===== config.mk =====
export PLATFORM = ihp-sg13g2
export DESIGN_NAME = gesture_recog_ctrl
export DESIGN_NICKNAME = d
export VERILOG_FILES = /design/src/rtl/gesture_recog_ctrl.sv
export SDC_FILE = /design/constraint.sdc
export NUM_CORES = 1
export LEC_CHECK = 0
export ABC_CLOCK_PERIOD_IN_PS = 1600
export BUFFER_PORTS_ARGS = -buffer_cell sg13g2_buf_2
export CORE_MARGIN = 24
export CORE_UTILIZATION = 52
export CTS_CLUSTER_SIZE = 8
export DETAILED_ROUTE_END_ITERATION = 8
export PLACE_DENSITY = 0.93
export REMOVE_ABC_BUFFERS = 1
export SYNTH_ARGS = -nofsm -noshare
export SYNTH_HDL_FRONTEND = slang
export SYNTH_SLANG_ARGS = --single-unit

===== constraint.sdc =====
create_clock -name clk -period 1.6 [get_ports clk]
set_input_delay 0.08 -clock clk [delete_from_list [all_inputs] [get_ports clk]]
set_output_delay 0.08 -clock clk [all_outputs]
set_load 0.03 [all_outputs]

===== src/rtl/gesture_recog_ctrl.sv =====
// Frame sequencer for the gesture classifier: holds features across the classifier pipeline,
// captures the result at a fixed cycle and debounces it over consecutive frames.
module gesture_recog_ctrl #(
   parameter int unsigned PIPE_LAT   = 6,
   parameter int unsigned STABLE_CNT = 3
) (
   input  logic        clk,
   input  logic        rst_n,
   input  logic        feat_valid,
   input  logic [31:0] hu_1_in,
   input  logic [31:0] hu_2_in,
   input  logic [23:0] pa_in,
   output logic [31:0] clf_hu_1,
   output logic [31:0] clf_hu_2,
   output logic [23:0] clf_pa,
   input  logic [5:0]  clf_code,
   output logic        busy,
   output logic [5:0]  raw_code,
   output logic        raw_valid,
   output logic [5:0]  gesture,
   output logic        gesture_valid,
   output logic [7:0]  drop_cnt
);

   localparam logic [1:0] StIdle = 2'd0;
   localparam logic [1:0] StWait = 2'd1;
   localparam logic [1:0] StVote = 2'd2;

   localparam logic [3:0] WaitLast   = 4'(PIPE_LAT);
   localparam logic [3:0] StableMax  = 4'(STABLE_CNT);
   localparam logic [5:0] CodeNoHand = 6'd8;
   localparam logic [5:0] CodeMaxGes = 6'd5;

   logic [1:0]  state_q, state_d;
   logic [3:0]  wait_cnt_q, wait_cnt_d;
   logic [31:0] hu_1_q, hu_1_d;
   logic [31:0] hu_2_q, hu_2_d;
   logic [23:0] pa_q, pa_d;
   logic [5:0]  raw_code_q, raw_code_d;
   logic        raw_valid_q, raw_valid_d;
   logic [5:0]  gesture_q, gesture_d;
   logic        gesture_valid_q, gesture_valid_d;
   logic [7:0]  drop_cnt_q, drop_cnt_d;
   logic [5:0]  cand_q, cand_d;
   logic [3:0]  match_cnt_q, match_cnt_d;

   logic        code_ok;
   logic [5:0]  vote_cand;
   logic [3:0]  vote_match;
   logic        vote_commit;

   // Only gestures 0..5 and "no hand" take part in debouncing; everything else resets the run.
   assign code_ok = (raw_code_q <= CodeMaxGes) || (raw_code_q == CodeNoHand);

   always_comb begin
      vote_cand  = cand_q;
      vote_match = match_cnt_q;
      if (!code_ok) begin
         vote_match = 4'd0;
      end else if ((raw_code_q == cand_q) && (match_cnt_q != 4'd0)) begin
         vote_match = (match_cnt_q >= StableMax) ? StableMax : match_cnt_q + 4'd1;
      end else begin
         vote_cand  = raw_code_q;
         vote_match = 4'd1;
      end
      vote_commit = code_ok && (vote_match == StableMax) && (vote_cand != gesture_q);
   end

   always_comb begin
      state_d         = state_q;
      wait_cnt_d      = wait_cnt_q;
      hu_1_d          = hu_1_q;
      hu_2_d          = hu_2_q;
      pa_d            = pa_q;
      raw_code_d      = raw_code_q;
      raw_valid_d     = 1'b0;
      gesture_d       = gesture_q;
      gesture_valid_d = 1'b0;
      drop_cnt_d      = drop_cnt_q;
      cand_d          = cand_q;
      match_cnt_d     = match_cnt_q;

      if (feat_valid && (state_q != StIdle) && (drop_cnt_q != 8'hFF)) begin
         drop_cnt_d = drop_cnt_q + 8'd1;
      end

      case (state_q)
         StIdle: begin
            if (feat_valid) begin
               hu_1_d     = hu_1_in;
               hu_2_d     = hu_2_in;
               pa_d       = pa_in;
               wait_cnt_d = 4'd0;
               state_d    = StWait;
            end
         end
         StWait: begin
            wait_cnt_d = wait_cnt_q + 4'd1;
            if (wait_cnt_q == WaitLast) begin
               raw_code_d  = clf_code;
               raw_valid_d = 1'b1;
               state_d     = StVote;
            end
         end
         StVote: begin
            cand_d      = vote_cand;
            match_cnt_d = vote_match;
            if (vote_commit) begin
               gesture_d       = vote_cand;
               gesture_valid_d = 1'b1;
            end
            state_d = StIdle;
         end
         default: begin
            state_d = StIdle;
         end
      endcase
   end

   always_ff @(posedge clk) begin
      if (!rst_n) begin
         state_q         <= StIdle;
         wait_cnt_q      <= 4'd0;
         hu_1_q          <= 32'd0;
         hu_2_q          <= 32'd0;
         pa_q            <= 24'd0;
         raw_code_q      <= 6'd0;
         raw_valid_q     <= 1'b0;
         gesture_q       <= CodeNoHand;
         gesture_valid_q <= 1'b0;
         drop_cnt_q      <= 8'd0;
         cand_q          <= 6'd0;
         match_cnt_q     <= 4'd0;
      end else begin
         state_q         <= state_d;
         wait_cnt_q      <= wait_cnt_d;
         hu_1_q          <= hu_1_d;
         hu_2_q          <= hu_2_d;
         pa_q            <= pa_d;
         raw_code_q      <= raw_code_d;
         raw_valid_q     <= raw_valid_d;
         gesture_q       <= gesture_d;
         gesture_valid_q <= gesture_valid_d;
         drop_cnt_q      <= drop_cnt_d;
         cand_q          <= cand_d;
         match_cnt_q     <= match_cnt_d;
      end
   end

   assign busy          = (state_q != StIdle);
   assign clf_hu_1      = hu_1_q;
   assign clf_hu_2      = hu_2_q;
   assign clf_pa        = pa_q;
   assign raw_code      = raw_code_q;
   assign raw_valid     = raw_valid_q;
   assign gesture       = gesture_q;
   assign gesture_valid = gesture_valid_q;
   assign drop_cnt      = drop_cnt_q;

endmodule


* After elaboration in Yosys (flattened, before gate mapping) *
Cells that the tools add are included.

storage, ports and cells
  word-level logic and storage cells = 56
  bits in registers = 126
  input port bits = 97
  bits in read-only memories = 0
  memory bits (writable) = 0
  memories = 0
  latch bits = 0

cells by class
  shift-type cells = 0
  equality and inequality tests = 10
  bitwise operators = 0
  multipliers = 0
  magnitude comparators = 2
  add/subtract/negate cells = 3
  reduce and logical (&&, ||, !) cells = 17
  div/mod/pow operators = 0
  muxes and demuxes = 12

operator list
  cell                                                  count
  2-to-1 mux 4 bit                                      4
  AND reduction 2 bit                                   7
  2-to-1 mux 6 bit                                      2
  adder 4 x 1 -> 4 bit (second input constant)          2
  adder 8 x 1 -> 8 bit (second input constant)          1
  != test 8 bit (second input constant)                 1
  one-hot mux 4 bit (2 select lines)                    1
  equality test 6 x 4 -> 1 bit (second input constant)  1
  equality test 6 bit                                   1
  <= comparator 6 x 3 -> 1 bit (second input constant)  1
  != test 6 bit                                         1
  logical AND 1 bit                                     5
  equality test 4 x 2 -> 1 bit (second input constant)  1
  equality test 4 x 3 -> 1 bit (second input constant)  1
  >= comparator 4 x 2 -> 1 bit (second input constant)  1
  2-to-1 mux 2 bit                                      2
  != test 2 bit (second input constant)                 2
  one-hot mux 2 bit (2 select lines)                    1
  nonzero test 2 bit                                    2
  nonzero test 4 bit                                    1
  equality test 2 x 1 -> 1 bit (second input constant)  1
  equality test 2 bit (second input constant)           1
  zero test 2 bit                                       1
  2-to-1 mux 1 bit                                      2
  logical OR 1 bit                                      1

* Logic depth before layout (Yosys ltp) *
  depth after elaboration = 8
  depth in mapped cells = 8

* Worst setup path before layout *
No wires, ideal clock.

  path type = reg-to-reg
  start point = register raw_code_q[5] (netlist: raw_code[5])
  end point = register gesture_q[3] (netlist: gesture[3])
  data required time = 1,478 ps
  clock period less this slack = 1,436 ps
  cell stages (with the launch flop) = 9
  path slack = 164 ps
  buffers on the path = 1
  arrival = 1,314 ps
  cells stage by stage = dfrbpq_1 buf_16 or4_1 a221oi_1 xor2_1 nor2_1 and4_1 nand3b_1 mux2_1

between the ends
  cells in the longest elaborated chain, start to end = 8

ends and longest elaborated chain
  item                                                                                  RTL line  source
  start: declaration                                                                    39        logic [5:0] raw_code_q, raw_code_d;
  start signal: assignment                                                              140       raw_code_q <= raw_code_d;
  parallel branches: the longest is 8 deep, another holds <= comparator 6 x 3 -> 1 bit  n/a
  end signal: assignment                                                                129       gesture_q <= CodeNoHand;
  end signal: assignment                                                                142       gesture_q <= gesture_d;
  end: declaration                                                                      41        logic [5:0] gesture_q, gesture_d;

Parallel ways; which one is timed is not known.
A chain may end at the register's enable or synchronous reset.

* Worst setup path in the final report *
  start point = register raw_code_q[3] (netlist: raw_code[3])
  end point = register gesture_q[3] (netlist: gesture[3])

The elaborated chain is that of the path after synthesis.

==> reports/qor.txt <==
Power share of the clock group: 44.5%
Iter 0 DRT Violations: 539
Root Driver: buf_8
Worst VDD drop: 0.00535 V
Die width: 190 µm
Delay of the slowest cell on the worst path: 230 ps
Mean area per synthesized cell: 21.0 µm²
CP max-delay cell: dfrbpq_1
Wire length per cell: 32.3 µm
Ys Warns: 1
CP max FO: 7
Critical path startpoint category: flop
Inserted Diodes: 0
Netlist Area Pre-Place: 0.0105 mm²
Non-filler instance count after layout: 984
Detailed-route DRC error count: 0
CTS Buffer Depth: 3
Nets: 1,079
Area leader, netlist: dfrbpq_1
Hold crit path type: input port to flop
Distinct cells, synth: 37
Pwr dens: 583 mW/mm²
Critical-path cell list: buf_2, xnor2_1, nand3_1, nor4_2, nor2b_2, nand3b_1, mux2_1
Mapped Cells: 501
Core area: 0.0193 mm²
Post-synthesis register bit count: 124
Vias per cell: 5.60
Final min period: 1490 ps
CTS tree: built
Area contributors post-synth: dfrbpq_1 58%, mux2_1 16%, and2_1 8.0%, nor2_1 1.7%, a21oi_1 1.3%
Final Wtd Congestion: 0.580
Area Overhead vs Synth: 54.9%
Failing checks: max-fanout violations
Hold-critical path depth: 3
Site Rows: 36
Unrepaired setup endpoints after global routing: no
Max-fanout violation count: 1
MaxCap Viol Count: 0
Dpl cells: 839
Status: finished, violations left
DP HPWL: 19,300 µm
Num CTS Buffers: 49
R2r worst-path depth: 7
Crit. End Element: flop
IO Pins: 208
Sequential area share after synthesis: 57.8%
Vias: 5,506
Fill cell count: 610
H-Tree Depth: 5
Pins Over Slew Limit: 0
Final setup viols: 0
Initial antenna violation count: 0
Slew HR: 88.0%
Total wire length: 31,800 µm
Global-route wire length before repair: 45,200 µm
Internal power: 7.76 mW
Clk Latency, worst-skew pair: 360 ps
Commonest cells in the netlist: 124 x dfrbpq_1, 93 x and2_1, 91 x mux2_1, 24 x nor2_1, 17 x nand2_1
Share of cells above drive strength 1: 28.2%
IO buf count: 207
Final Skew: 11.1 ps
CTS Sinks: 124
Critical Path AT: 1720 ps
Total power: 9.48 mW
Yosys top cell area share: 57.8%
Reg clk slew, reported paths: 20 ps
DIE HEIGHT: 190 µm
Combinational group share of total power: 8.9%
Largest net degree at the start of global routing: 17
Worst Tran Pin Value: 300 ps
Initial Utilization: 54.3%
Hold slack final: 16.6 ps
Number of routed nets with antenna violations: 0
Fin. Hold Viols: 0
Switching power: 1.72 mW
Switch share: 18.1%
WS Path Type: flop to flop
Detailed Routing Iterations Pass 1: 5
Vias in the first global route: 5,475
Tcrit/Tclk final: 92.9%
LEAKAGE: 362 nW
Reg power frac: 46.6%
TAP cells: 0
Max Clk Rate: 673 MHz
Grt ovf: 0
Count leader, synth: dfrbpq_1
Setup tns final: 0 ps
Worst EP required: 1830 ps
Die area: 0.0361 mm²
Final core occ: 84.1%
Prevailing post-synth register cell: dfrbpq_1
Total GRT Usage: 11.5%
-- final cells by class --
| class | instances | area, µm² | area share [%] |
|---|---|---|---|
| tie | 124 | 900 | 5.53 |
| timing repair buffer | 340 | 3720 | 22.8 |
| clock inverter | 4 | 21.8 | 0.134 |
| clock buffer | 49 | 1500 | 9.25 |
| sequential | 124 | 6080 | 37.4 |
| multi-input combinational | 334 | 4000 | 24.6 |
| inverter | 9 | 49.0 | 0.301 |
-- critical path: cells and delay by family, from the launching register on --
family / cells / cell delay [ps]
flops: 1 / 230
simple gates: 4 / 690
xor+xnor: 1 / 110
buf+inv: 1 / 150
mux: 1 / 180
-- worst paths after layout --
| check | startpoint | endpoint | slack (ps) |
|---|---|---|---|
| worst max-delay path | raw_code[3] | gesture[3] | 110 |
| worst min-delay path | pa_in[5] | clf_pa[5] | 20 |
| worst max register to register | raw_code[3] | gesture[3] | 110 |
| worst min register to register | wait_cnt_q[3] | wait_cnt_q[3] | 310 |
-- what timing repair did --
item,CTS,global route
endpoints found under the hold margin,89,1
hold buffers,89,1
gates resized for setup,0,3
setup buffers,0,2
setup endpoints to repair,0,9
-- layout by cell type (no fill, tap or decap), types with 3 or more instances in the layout --
cell type / instances
nor2b_1: 5
nor2_1: 24
dlygate4sd3_1: 90
and2_1: 93
a22oi_1: 7
buf_2: 216
buf_8: 35
and3_1: 7
buf_16: 16
a21oi_1: 15
or2_1: 3
inv_1: 13
dfrbpq_1: 123
xor2_1: 9
nand2b_1: 12
xnor2_1: 9
nand3_1: 7
nand2_1: 17
tiehi: 124
buf_1: 31
nor3_1: 9
o21ai_1: 8
mux2_1: 91
-- registers in the layout, summed over array words and instances, names as in the netlist --
signal	count
cand_q	6
clf_hu_1	32
clf_hu_2	32
clf_pa	24
drop_cnt	8
gesture	6
gesture_valid	1
match_cnt_q	2
raw_code	6
raw_valid	1
state_q	2
wait_cnt_q	4
-- metrics by stage --
step / instance area (µm²) / setup slack [ps]
final: 16300 / 114
after global routing: 16300 / 16.9
after CTS: 16200 / 65.8
after detailed placement: 13300 / 103
after global placement: 13200 / 219
after floorplan: 11000 / -716
-- cell families (layout without fill, tap and decap cells) --
logic type      Yosys count  in the layout  share of synthesized area [%]
compound gates           33             33                           3.11
other cells               1            124                         0.0691
buf+inv                  42            402                           4.03
simple gates            192            192                           16.7
mux                      91             91                           15.7
flops                   124            124                           57.8
xor+xnor                 18             18                           2.49
-- routing by layer --
layer   part of all wire, %  wire [µm]  global-route usage (%)
Metal3                   33      10500                    13.4
Metal5                0.047         15                       0
Metal4                  6.0       1900                    1.14
Metal2                   61      19400                    33.8
-- power groups by stage --
stage | Sequential, mW | Clock [mW] | Combinational, mW
3_5_place_dp | 4.44 | 0 | 0.657
5_1_grt | 4.43 | 4.37 | 0.894
4_1_cts | 4.41 | 4.16 | 0.804
2_1_floorplan | 4.54 | 0 | 0.313
6_report | 4.42 | 4.22 | 0.847
3_3_place_gp | 4.43 | 0 | 0.645
Power figures use the tool's default switching activity.
